$ cat src/rtl/uart_tx.sv
// uart_tx - byte-oriented 8N1 UART transmitter with a transmit FIFO.
//
// Bytes written with we/Data_in are queued in a circular FIFO. Each byte
// leaves on tx as: 1 start bit (0), 8 data bits LSB first, 1 stop bit (1).
// Every bit lasts CLKS_PER_BIT clock cycles. Frames run back to back while
// the FIFO holds data.
//
// Ports:
//   clk      in   system clock, rising edge
//   rst      in   synchronous active-high reset
//   we       in   write enable; Data_in is queued when full=0
//   Data_in  in   byte to transmit
//   full     out  FIFO holds FIFO_DEPTH entries
//   empty    out  FIFO holds no entries
//   busy     out  a frame is in progress or the FIFO holds data
//   overflow out  sticky: a write was attempted while full (cleared by rst)
//   tx       out  serial line, registered, idles high
module uart_tx #(
  parameter int CLKS_PER_BIT = 16,
  parameter int FIFO_DEPTH   = 16,
  parameter int FIFO_AW      = 4
) (
  input  logic       clk,
  input  logic       rst,
  input  logic       we,
  input  logic [7:0] Data_in,
  output logic       full,
  output logic       empty,
  output logic       busy,
  output logic       overflow,
  output logic       tx
);

  localparam int BW = (CLKS_PER_BIT > 1) ? $clog2(CLKS_PER_BIT) : 1;
  localparam int CW = FIFO_AW + 1;
  localparam logic [BW-1:0] BAUD_LAST  = BW'(CLKS_PER_BIT - 1);
  localparam logic [CW-1:0] COUNT_FULL = CW'(FIFO_DEPTH);

  typedef enum logic [1:0] {
    S_IDLE  = 2'd0,
    S_START = 2'd1,
    S_DATA  = 2'd2,
    S_STOP  = 2'd3
  } state_t;

  state_t             r_state;
  logic [BW-1:0]      r_baud;
  logic [2:0]         r_bit;
  logic [7:0]         r_shift;
  logic               r_tx;
  logic               r_busy;

  logic [7:0]         r_mem [FIFO_DEPTH];
  logic [FIFO_AW-1:0] r_rd_ptr;
  logic [FIFO_AW-1:0] r_wr_ptr;
  logic [CW-1:0]      r_count;
  logic               r_full;
  logic               r_empty;
  logic               r_overflow;

  logic               w_baud_done;
  logic               w_push;
  logic               w_pop;
  logic [CW-1:0]      w_count_nxt;
  logic [7:0]         w_head;

  // Handshake decode: push/pop strobes and the next FIFO occupancy.
  always_comb begin
    w_baud_done = (r_baud == BAUD_LAST);
    w_push      = we & ~r_full;
    w_head      = r_mem[r_rd_ptr];
    // Pop either from idle or on the final stop-bit cycle, so consecutive
    // frames follow without an idle gap.
    if (!r_empty && ((r_state == S_IDLE) || ((r_state == S_STOP) && w_baud_done))) begin
      w_pop = 1'b1;
    end else begin
      w_pop = 1'b0;
    end
    case ({w_push, w_pop})
      2'b10:   w_count_nxt = r_count + CW'(1);
      2'b01:   w_count_nxt = r_count - CW'(1);
      default: w_count_nxt = r_count;
    endcase
  end

  // FIFO storage; contents are not reset, reset only rewinds the pointers.
  always_ff @(posedge clk) begin
    if (w_push) begin
      r_mem[r_wr_ptr] <= Data_in;
    end
  end

  // FIFO pointers, occupancy and status flags.
  always_ff @(posedge clk) begin
    if (rst) begin
      r_rd_ptr   <= '0;
      r_wr_ptr   <= '0;
      r_count    <= '0;
      r_full     <= 1'b0;
      r_empty    <= 1'b1;
      r_overflow <= 1'b0;
    end else begin
      if (w_push) begin
        r_wr_ptr <= r_wr_ptr + FIFO_AW'(1);
      end
      if (w_pop) begin
        r_rd_ptr <= r_rd_ptr + FIFO_AW'(1);
      end
      r_count <= w_count_nxt;
      r_full  <= (w_count_nxt == COUNT_FULL);
      r_empty <= (w_count_nxt == CW'(0));
      // A write against a full FIFO is lost even if a pop frees a slot now.
      if (we && r_full) begin
        r_overflow <= 1'b1;
      end
    end
  end

  // Frame sequencer: start, 8 data bits LSB first, stop; tx and busy registered.
  always_ff @(posedge clk) begin
    if (rst) begin
      r_state <= S_IDLE;
      r_baud  <= '0;
      r_bit   <= 3'd0;
      r_shift <= 8'h00;
      r_tx    <= 1'b1;
      r_busy  <= 1'b0;
    end else begin
      case (r_state)
        S_IDLE: begin
          if (w_pop) begin
            r_shift <= w_head;
            r_baud  <= '0;
            r_bit   <= 3'd0;
            r_state <= S_START;
            r_tx    <= 1'b0;
            r_busy  <= 1'b1;
          end else begin
            r_tx    <= 1'b1;
            r_busy  <= w_push;
          end
        end
        S_START: begin
          if (w_baud_done) begin
            r_baud  <= '0;
            r_bit   <= 3'd0;
            r_state <= S_DATA;
            r_tx    <= r_shift[0];
          end else begin
            r_baud  <= r_baud + BW'(1);
          end
        end
        S_DATA: begin
          if (w_baud_done) begin
            r_baud <= '0;
            if (r_bit == 3'd7) begin
              r_state <= S_STOP;
              r_tx    <= 1'b1;
            end else begin
              // Next bit comes from shift[1], which becomes shift[0] after the shift.
              r_shift <= {1'b0, r_shift[7:1]};
              r_tx    <= r_shift[1];
              r_bit   <= r_bit + 3'd1;
            end
          end else begin
            r_baud <= r_baud + BW'(1);
          end
        end
        S_STOP: begin
          r_tx <= 1'b1;
          if (w_baud_done) begin
            r_baud <= '0;
            if (w_pop) begin
              r_shift <= w_head;
              r_bit   <= 3'd0;
              r_state <= S_START;
              r_tx    <= 1'b0;
              r_busy  <= 1'b1;
            end else begin
              r_state <= S_IDLE;
              r_busy  <= w_push;
            end
          end else begin
            r_baud <= r_baud + BW'(1);
          end
        end
        default: begin
          r_state <= S_IDLE;
          r_baud  <= '0;
          r_tx    <= 1'b1;
          r_busy  <= ~r_empty;
        end
      endcase
    end
  end

  assign full     = r_full;
  assign empty    = r_empty;
  assign busy     = r_busy;
  assign overflow = r_overflow;
  assign tx       = r_tx;

endmodule

$ cat config.mk
export PLATFORM = ihp-sg13g2
export DESIGN_NAME = uart_tx
export DESIGN_NICKNAME = d
export VERILOG_FILES = /design/src/rtl/uart_tx.sv
export SDC_FILE = /design/constraint.sdc
export NUM_CORES = 1
export LEC_CHECK = 0
export ABC_AREA = 1
export BUFFER_PORTS_ARGS = -buffer_cell sg13g2_buf_2
export CORE_MARGIN = 24
export CORE_UTILIZATION = 61
export DETAILED_ROUTE_END_ITERATION = 8
export GPL_TIMING_DRIVEN = 0
export PLACE_DENSITY_LB_ADDON = 0.15
export SLEW_MARGIN = 20
export SYNTH_ARGS = -nofsm -noshare
export SYNTH_HDL_FRONTEND = slang
export SYNTH_SLANG_ARGS = --single-unit
$ cat constraint.sdc
create_clock -name clk -period 1.79 [get_ports clk]
set_input_delay 0.358 -clock clk [delete_from_list [all_inputs] [get_ports clk]]
set_output_delay 0.358 -clock clk [all_outputs]
set_load 0.03 [all_outputs]
Word-level counts from Yosys, hierarchy flattened
Memories as Yosys holds them, arrays and structs flattened. A register that Yosys moved wholly into a read port is not among the register bits.
Index checks and enable logic that the tools add are counted.
Widths: inputs -> output; s select.
{ "totals": {"ramBits": 128, "mem_count": 1, "reg_bits": 35, "word_cells": 86, "inputBits": 11} }
{ "memory_table": {"columns": ["memory", "words", "width", "read_ports", "rd_ports_with_merged_regs", "write_ports", "line_no", "text"], "rows": [
  ["r_mem", 16, 8, 1, 1, 1, "53", "logic [7:0] r_mem [FIFO_DEPTH];"]
]} }
{ "op_classes": {"n_reduce_logical": 15, "addsub": 6, "n_mux": 36, "bitwise_logic": 2, "n_eq_ne": 14} }
{ "op_table": {"columns": ["cell", "count"], "rows": [
  ["$mux 8", 4],
  ["$pmux 8 s3", 1],
  ["$mux 4", 4],
  ["$mux 3", 5],
  ["$add 4x1->4 const B", 3],
  ["$ne 2x2->1 const B", 6],
  ["$pmux 3 s4", 1],
  ["$mux 1", 11],
  ["$mux 2", 5],
  ["$pmux 5 s2", 1],
  ["$pmux 2 s4", 1],
  ["$pmux 4 s2", 1],
  ["$reduce_and 4->1", 2],
  ["$eq 2x2->1 const B", 3],
  ["$add 5x1->5 const B", 1],
  ["$eq 5x5->1 const B", 1],
  ["$logic_not 5->1", 1],
  ["$reduce_and 5->1", 1],
  ["$sub 5x1->5 const B", 1],
  ["$eq 2x1->1 const B", 2],
  ["$eq 4x4->1 const B", 1],
  ["$pmux 1 s4", 1],
  ["$reduce_and 2->1", 2],
  ["$add 3x1->3 const B", 1],
  ["other kinds (11)", 13]
]} }

Logic depth before layout (Yosys ltp)
Gate-level depths: netlist (run 1).
{ "depth": {"ltp_word": 8, "ltp_mapped": 15, "mapped_depth_nobuf": 15} }

Worst setup path after synthesis (run 1)
OpenSTA, ideal clock, no wires.
{ "synth_path": {"path_type": "input to register", "start": "input we", "end": "register r_full (netlist: full)", "setup_slack_ps": 403, "arrival_time_ps": 1268, "cell_stages": 12, "path_buffers": 1, "path_cell_list": "nor2b_2 -> inv_1 -> nand4_1 -> buf_4 -> nand2_2 -> a21oi_2 -> o21ai_1 -> nand2_1 -> nand2b_1 -> nor2b_2 -> inv_1 -> nor2_2"} }
{ "synth_via": {"elab_chain_cells": 4, "elab_cells_between_ends": 5, "cone_classes": "3 x eq/ne; 1 x mux; 1 x bitwise"} }
{ "synth_lines": {"columns": ["element", "line_no", "text"], "rows": [
  ["start, declared", "25", "input logic we,"],
  ["$and 1x1->1 *", "70", "w_push = we & ~r_full;"],
  ["$eq 2x1->1 / $eq 2x2->1 (equally long branches)", "79", "case ({w_push, w_pop})"],
  ["$pmux 5 s2 *", "79", null],
  ["$eq 5x5->1 *", "110", "r_full <= (w_count_nxt == COUNT_FULL);"],
  ["end signal, assigned", "110", null],
  ["end, declared", "57", "logic r_full;"]
]} }
Mark *: on every way between the ends. The rest lies on a longest branch, timed or not.
A chain may end at the register's enable or synchronous reset.

==> results.cfg, run 1 <==
[route]
dr.first_iter.drc_count = 519
wl_per_cell_um = 27.48
drt_pass1_iterations = 4
drcViolationCount = 0
wl_mm = 33.50
vias_per_cell = 6.123
wl_metal2_mm = 15.84
ant_nets = 0
wl_metal4_mm = 3.059
vias = 7464
dr_wl_metal3_mm = 14.46

[timing]
finalSetupTns_ps = 0
min_period_ps = 1700
rsz0062_at_grt = yes
relSlewSlack_pct = 87.22
worstMarginPinSlew_ps = 320.4
drv_fanout = 1
setup-violations-final = 0
post-route-period-util_pct = 95.00
final_hold_viol_count = 0
clock_skew_ps = 15.13
slew_violations = 0
fmax_mhz = 588.1

[setup_path]
rrSetupSlack_ps = 90
crit_family = buffers and inverters
cp_cell_sequence = buf_2 > inv_1 > buf_4 > buf_2 > buf_4 > buf_2 > buf_4 > nor2_1 > o21ai_1 > nand3_1 > o21ai_1 > o21ai_1 > a21oi_1
critPathSlowestCell = dfrbpq_1
cp_data_required_time_ps = 2030
path_class = reg -> reg
crit_fanout = 8
crit_buf_inv = 7
arrival_ps = 1940
start_kind = register
critical-path-max-stage-delay_ps = 160
crit_path_end_kind = register

[synthesis]
syn-cell-area_mm2 = 0.01458
ys.flop_type = dfrbpq_1
synth_area_leaders = dfrbpq_1 56%, o21ai_1 11%, nand2_1 8.3%, a21oi_1 4.9%, nand3_1 4.0%
synth-compound-area-share_pct = 16.88
avgSynthCellArea_um2 = 15.66
muxShareOfSynthArea_pct = 0.9955
synth_seq_area_share_pct = 56.11
synth-simple-area-share_pct = 19.49
netlist_instances = 931
yosysWarnings = 1
synth_top_cell_area_share_pct = 56.11
ys_seq_elements = 167
synth-xor-area-share_pct = 0.4978
synth.distinct_cells = 27
synth_top_cell_by_area = dfrbpq_1
synth_comb_area_leader = simple AND/OR/NAND/NOR gates

[global_routing]
grt_use_total_pct = 10.90
grt_pass1_wl_mm = 51.11
antenna_found_initial = 0
grt_max_degree = 17
grt_pass1_vias = 7218
overflow = 0

[clock_tree]
clock_sinks = 167
cts_buffer_depth = 3
cts_root_buf = buf_8
cts_setup_buffers = 0
numCtsBuffers = 49
clk_pin_slew_ps = 30
clk_latency_ps = 380
ctsHtreeMaxLevel = 5
hold_buffers = 0
cts_tree = built

[placement]
placed_cells = 1163
io_buffers = 14
place_congestion = 0.5070
dpl.hpwl_mm = 24.87

[layout]
most-common-layout-cells = 176 x o21ai_1, 167 x dfrbpq_1, 167 x tiehi
fin_nets = 1225
syn2layout_area_growth_pct = 22.66
fin_cells = 1219
drive_above_1_share_pct = 8.860
n_fill_cell = 1015
n_antenna_cell = 0
final_common_cell = o21ai_1

[floorplan]
nWellTaps = 0
dieHeight_um = 202.6
rows = 40
io_pins = 16
start_util_pct = 62.39
fp.coreArea_mm2 = 0.02337
die_w_um = 202.6
dieArea_mm2 = 0.04105

[worst_hold_path]
hp-class = in -> reg

[run_status]
violations = fanout limit
status = finished with violations

[power]
power_leakage_nw = 446.6
powerDensity_mw_per_mm2 = 655.1
ir_drop_v = 0.01534
power_mw = 11.72

[run]
maxCapViolCount = 0
[tightest hold or removal path: stages]
cell,delay [ps]
buf_2,60
a21oi_1,60
nor2_1,30
[metal layers]
layer	vias to the layer above	GRT usage, %	share of wire (%)
Metal1	3633	-	-
Metal2	3393	27.05	47
Metal3	420	16.90	43
Metal4	18	0.8722	9.1
Metal5	-	0	0.42
[repair_timing]
item,in CTS,in global routing
gates cloned,0,0
pin swaps,0,0
endpoints found under the setup margin,4,26
resized for setup,5,13
[cells by family after synthesis]
logic type             count (synthesis)
AND/OR/NAND/NOR                      347
AO/OA/AOI/OAI                        267
flip-flops                           167
buffers and inverters                136
multiplexers                           8
XOR/XNOR                               5
other                                  1
[per-stage QoR]
step	utilization [%]	setup WS [ps]	hold slack, ps	area, um2
after floorplan	-	403.4	257.3	15790
after global placement	68.09	7.118	271.3	15910
after detailed placement	69.71	-155.5	276.2	16290
after CTS	76.34	33.01	153.2	17840
after global routing	76.53	-50.03	136.7	17880
final	76.53	89.52	174.9	17880
[power breakdown]
| group | switching (mW) | internal (mW) | total [mW] |
|---|---|---|---|
| clock network | 1.24 | 2.66 | 3.90 |
| registers | 0.221 | 5.81 | 6.03 |
| logic | 1.17 | 0.618 | 1.79 |
[final cells by class]
class	instances	area, um2	share of cell area [%]
Sequential cell	167	8181	45.74
Multi-Input combinational cell	627	5525	30.89
Clock buffer	49	1504	8.410
Tie cell	167	1212	6.777
Timing Repair Buffer	66	551.6	3.084
Buffer	59	450.0	2.516
Inverter	77	422.8	2.364
Clock inverter	7	38.10	0.2130
[flip-flops by register name, indices dropped and copies added, names as in the netlist, named ones only]
name,count
r_shift,8
empty,1
overflow,1
full,1
r_mem,128
busy,1
r_bit,3
tx,1
r_rd_ptr,4
r_baud,4
r_count,5
r_wr_ptr,4
r_state,2
[synthesized netlist by cell type (all sizes together) (3+ instances only)]
library cell,instances
a21oi,80
a22oi,8
buf,59
dfrbpq,167
inv,77
mux2,8
nand2,174
nand2b,40
nand3,64
nand4,3
nor2,42
nor2b,7
nor3,13
o21ai,176
or2,4
xnor2,5
[final timing paths]
path                            cells after the start             startpoint                      end
worst max register to register                     13               register  r_shift[4]$_SDFFE_PP0P_
worst min register to register                      2  overflow$_SDFFE_PP0P_    overflow$_SDFFE_PP0P_
worst min-delay path                                3                     we    overflow$_SDFFE_PP0P_
worst max-delay path                               13               register  r_shift[4]$_SDFFE_PP0P_
No activity file was read; power rests on OpenSTA's default activity.
==> run 2, diff against run 1 <==
--- a/config.mk
+++ b/config.mk
@@ -10,7 +10,6 @@
 export CORE_MARGIN = 24
 export CORE_UTILIZATION = 61
 export DETAILED_ROUTE_END_ITERATION = 8
-export GPL_TIMING_DRIVEN = 0
 export PLACE_DENSITY_LB_ADDON = 0.15
 export SLEW_MARGIN = 20
 export SYNTH_ARGS = -nofsm -noshare
==> results.cfg, run 2 (synthesis results as in run 1) <==
[global_routing]
antenna_found_initial = 0
grt_use_total_pct = 8.776
grt_pass1_wl_mm = 42.78
grt_max_degree = 17
grt_pass1_vias = 6893
overflow = 0

[floorplan]
io_pins = 16
dieHeight_um = 202.6
start_util_pct = 62.39
die_w_um = 202.6
nWellTaps = 0
rows = 40
fp.coreArea_mm2 = 0.02337
dieArea_mm2 = 0.04105

[clock_tree]
numCtsBuffers = 49
cts_setup_buffers = 0
hold_buffers = 0
cts_resized = 0
cts_buffer_depth = 3
clock_sinks = 167
cts_root_buf = buf_8
cts_tree = built
clk_pin_slew_ps = 30
ctsHtreeMaxLevel = 5
clk_latency_ps = 380

[route]
vias = 6846
dr.first_iter.drc_count = 359
drcViolationCount = 0
wl_per_cell_um = 22.07
ant_nets = 0
drt_pass1_iterations = 5
vias_per_cell = 5.649
wl_mm = 26.75

[run]
maxCapViolCount = 0

[power]
ir_drop_v = 0.02353
powerDensity_mw_per_mm2 = 649.6
power_leakage_nw = 448.8

[placement]
dp_slack_ps = 176.5
place_congestion = 0.4696
placed_cells = 1156
io_buffers = 15
dpl.hpwl_mm = 19.76

[setup_path]
crit_family = simple AND/OR/NAND/NOR gates
cp_data_required_time_ps = 2040
path_class = reg -> reg
arrival_ps = 1790
critical-path-max-stage-delay_ps = 210
start_kind = register
crit_top_cell = nand2_2
cp_cell_sequence = nand2_2 > nor2b_2 > nand2_2 > nand2_2 > nand2_2 > nor2_2 > nor2_2 > inv_1 > nand2_2 > xnor2_1 > nand3_1 > nor2_2 > nand2_2 > a21oi_2
crit_buf_inv = 1
crit_path_end_kind = register
crit_fanout = 6
critPathSlowestCell = dfrbpq_1

[timing]
slew_violations = 0
fmax_mhz = 648.8
post-route-period-util_pct = 86.10
setup-violations-final = 0
setup_ws_ps = 248.8
clock_skew_ps = 7.704
worstMarginPinSlew_ps = 329.7
relSlewSlack_pct = 86.85
final_hold_viol_count = 0
rsz0062_at_grt = no
min_period_ps = 1541
holdWs_ps = 161.1
drv_fanout = 1
finalSetupTns_ps = 0

[layout]
n_fill_cell = 1052
max_flop_register = r_mem
reg_top3 = r_mem: 128 flops, r_shift: 8 flops, r_count: 5 flops
largest_reg_flops = 128
drive_above_1_share_pct = 8.086
seq_area_mm2 = 0.008181
most-common-layout-cells = 176 x o21ai_1, 167 x dfrbpq_1, 167 x tiehi
final_common_cell = o21ai_1
fin_cells = 1212
fin_nets = 1218
multi_input_area_mm2 = 0.005521
syn2layout_area_growth_pct = 22.20
n_antenna_cell = 0

[run_status]
status = finished with violations
violations = fanout limit

[worst_hold_path]
hp-class = in -> reg
-- run 2: cell count changes in the layout (fill, tap and decap cells not counted) --
cell and change:
buf_2 -8, buf_1 +2, buf_4 -2, buf_8 +1, nand2_1 +1, nand2_2 -1
-- run 2: metrics by stage --
step	total power [mW]	area [um2]	util (%)
6_report	11.57	17820	76.24
5_1_grt	12.00	17820	76.24
4_1_cts	11.59	17820	76.24
3_5_place_dp	7.707	16280	69.64
3_3_place_gp	7.676	16280	69.64
2_1_floorplan	7.216	15790	-
-- run 2: power breakdown --
part	internal (mW)	switching (mW)
clock	2.66	1.22
sequential	5.81	0.222
combinational	0.610	1.06
-- run 2: cell type report --
type	instances	area share [%]
Clock buffer	49	8.442
Clock inverter	7	0.2138
Inverter	77	2.373
Multi-Input combinational cell	627	30.99
Sequential cell	167	45.92
Tie cell	167	6.802
Timing Repair Buffer	118	5.265
-- run 2: final timing paths --
| kind | slack [ps] | start | cells past startpoint | to |
|---|---|---|---|---|
| hold / removal | 160 | Data_in[4] | 3 | r_mem[15][4]$_DFFE_PP_ |
| setup / recovery | 250 | r_baud[0]$_SDFFE_PP0P_ | 14 | empty$_SDFF_PP1_ |
| setup reg to reg | 250 | r_baud[0]$_SDFFE_PP0P_ | 14 | empty$_SDFF_PP1_ |
| hold reg to reg | 280 | overflow$_SDFFE_PP0P_ | 2 | overflow$_SDFFE_PP0P_ |
-- run 2: tightest hold or removal path: stages --
cell and delay, ps:
buf_2 60, nand2_1 40, o21ai_1 40
-- run 2: layer usage --
layer / wire (um) / GRT usage (%) / vias up
Metal4: 1314 / 0.02127 / 5
Metal2: 13840 / 22.10 / 3041
Metal5: 63 / 0 / -
Metal3: 11530 / 13.88 / 194
Metal1: - / - / 3606
==> run 3, diff against run 2 <==
--- a/config.mk
+++ b/config.mk
@@ -7,7 +7,7 @@
 export LEC_CHECK = 0
 export ABC_AREA = 1
 export BUFFER_PORTS_ARGS = -buffer_cell sg13g2_buf_2
-export CORE_MARGIN = 24
+export CORE_MARGIN = 35
 export CORE_UTILIZATION = 61
 export DETAILED_ROUTE_END_ITERATION = 8
 export PLACE_DENSITY_LB_ADDON = 0.15
==> results.cfg, run 3 (synthesis results as in run 1) <==
[clock_tree]
hold_buffers = 0
cts_root_buf = buf_8
clk_pin_slew_ps = 30
cts_tree = built
clock_sinks = 167
ctsHtreeMaxLevel = 5
cts_resized = 0
clk_latency_ps = 370
numCtsBuffers = 49
cts_setup_buffers = 0
cts_buffer_depth = 3

[layout]
n_antenna_cell = 0
reg_top3 = r_mem: 128 flops, r_shift: 8 flops, r_count: 5 flops
fin_cells = 1213
most-common-layout-cells = 176 x o21ai_1, 167 x dfrbpq_1, 167 x tiehi
drive_above_1_share_pct = 8.079
max_flop_register = r_mem
seq_area_mm2 = 0.008181
largest_reg_flops = 128
syn2layout_area_growth_pct = 22.15
n_fill_cell = 1013
multi_input_area_mm2 = 0.005521
fin_nets = 1219
fin_area_mm2 = 0.01781
final_common_cell = o21ai_1

[floorplan]
io_pins = 16
start_util_pct = 62.39
nWellTaps = 0
dieHeight_um = 224.6
dieArea_mm2 = 0.05045
fp.coreArea_mm2 = 0.02337
die_w_um = 224.6
rows = 40

[run]
maxCapViolCount = 0

[timing]
drv_fanout = 1
min_period_ps = 1550
setup-violations-final = 0
rsz0062_at_grt = no
post-route-period-util_pct = 86.60
finalSetupTns_ps = 0
worstMarginPinSlew_ps = 290.2
clock_skew_ps = 7.787
relSlewSlack_pct = 88.43
slew_violations = 0
fmax_mhz = 645.1
final_hold_viol_count = 0

[route]
vias = 6921
ant_nets = 0
vias_per_cell = 5.706
dr.first_iter.drc_count = 352
drcViolationCount = 0
wl_mm = 27.30
drt_pass1_iterations = 5
wl_per_cell_um = 22.51

[placement]
io_buffers = 15
placed_cells = 1157
dpl.hpwl_mm = 20.41
place_congestion = 0.4800
placed_area_mm2 = 0.01627

[setup_path]
start_kind = register
crit_path_end_kind = register
arrival_ps = 1800
cp_data_required_time_ps = 2040
crit_fanout = 6
path_class = reg -> reg

[run_status]
status = finished with violations
violations = fanout limit

[power]
ir_drop_v = 0.01581
power_leakage_nw = 454.7
powerDensity_mw_per_mm2 = 650.1

[worst_hold_path]
hp-class = in -> reg

[global_routing]
grt_max_degree = 17
grt_use_total_pct = 7.082
grt_pass1_wl_mm = 42.73
antenna_found_initial = 0
grt_pass1_vias = 6813
overflow = 0
-- run 3: final cells by class --
| type | count | area share, % |
|---|---|---|
| multi-input combinational | 627 | 31.00 |
| sequential | 167 | 45.94 |
| inverter | 77 | 2.374 |
| clock inverter | 7 | 0.2139 |
| tie | 167 | 6.805 |
| timing repair buffer | 119 | 5.226 |
| clock buffer | 49 | 8.445 |
-- run 3: per-stage QoR --
step           power, mW  utilization (%)  hold WS, ps  setup slack, ps
2_1_floorplan      7.216                -        257.3            403.4
3_3_place_gp       7.660            69.61        274.9            212.8
3_5_place_dp       7.708            69.61        279.2            165.9
4_1_cts            11.59            76.21        120.7            241.1
5_1_grt            12.01            76.21        126.9            67.11
6_report           11.58            76.21        146.2            239.9
-- run 3: power breakdown --
| group | switching (mW) | total (mW) | internal, mW |
|---|---|---|---|
| clock network | 1.22 | 3.88 | 2.66 |
| logic | 1.08 | 1.68 | 0.602 |
| registers | 0.210 | 6.02 | 5.81 |
-- run 3: routing by layer --
metal | global-route usage (%) | routed length, um | vias up
Metal4 | 0 | 1025 | 4
Metal5 | 0 | 24 | -
Metal3 | 11.10 | 11630 | 190
Metal2 | 17.89 | 14620 | 3112
Metal1 | - | - | 3615
-- run 3: final timing paths --
path | startpoint | to | slack, ps | depth (start not counted)
worst min register to register | r_mem[0][2]$_DFFE_PP_ | r_mem[0][2]$_DFFE_PP_ | 290 | 2
worst max register to register | r_baud[0]$_SDFFE_PP0P_ | empty$_SDFF_PP1_ | 240 | 14
worst min-delay path | rst | r_baud[2]$_SDFFE_PP0P_ | 150 | 2
worst max-delay path | r_baud[0]$_SDFFE_PP0P_ | empty$_SDFF_PP1_ | 240 | 14
-- run 3: critical path: stages, from the launching register on --
cell	delay [ps]
dfrbpq_1	210
nand2_2	90
nor2b_2	80
nand2_2	90
nand2_2	70
nand2_2	70
nor2_2	160
nor2_2	90
inv_1	60
nand2_2	70
xnor2_1	110
nand3_1	120
nor2_2	70
nand2_2	70
a21oi_2	60
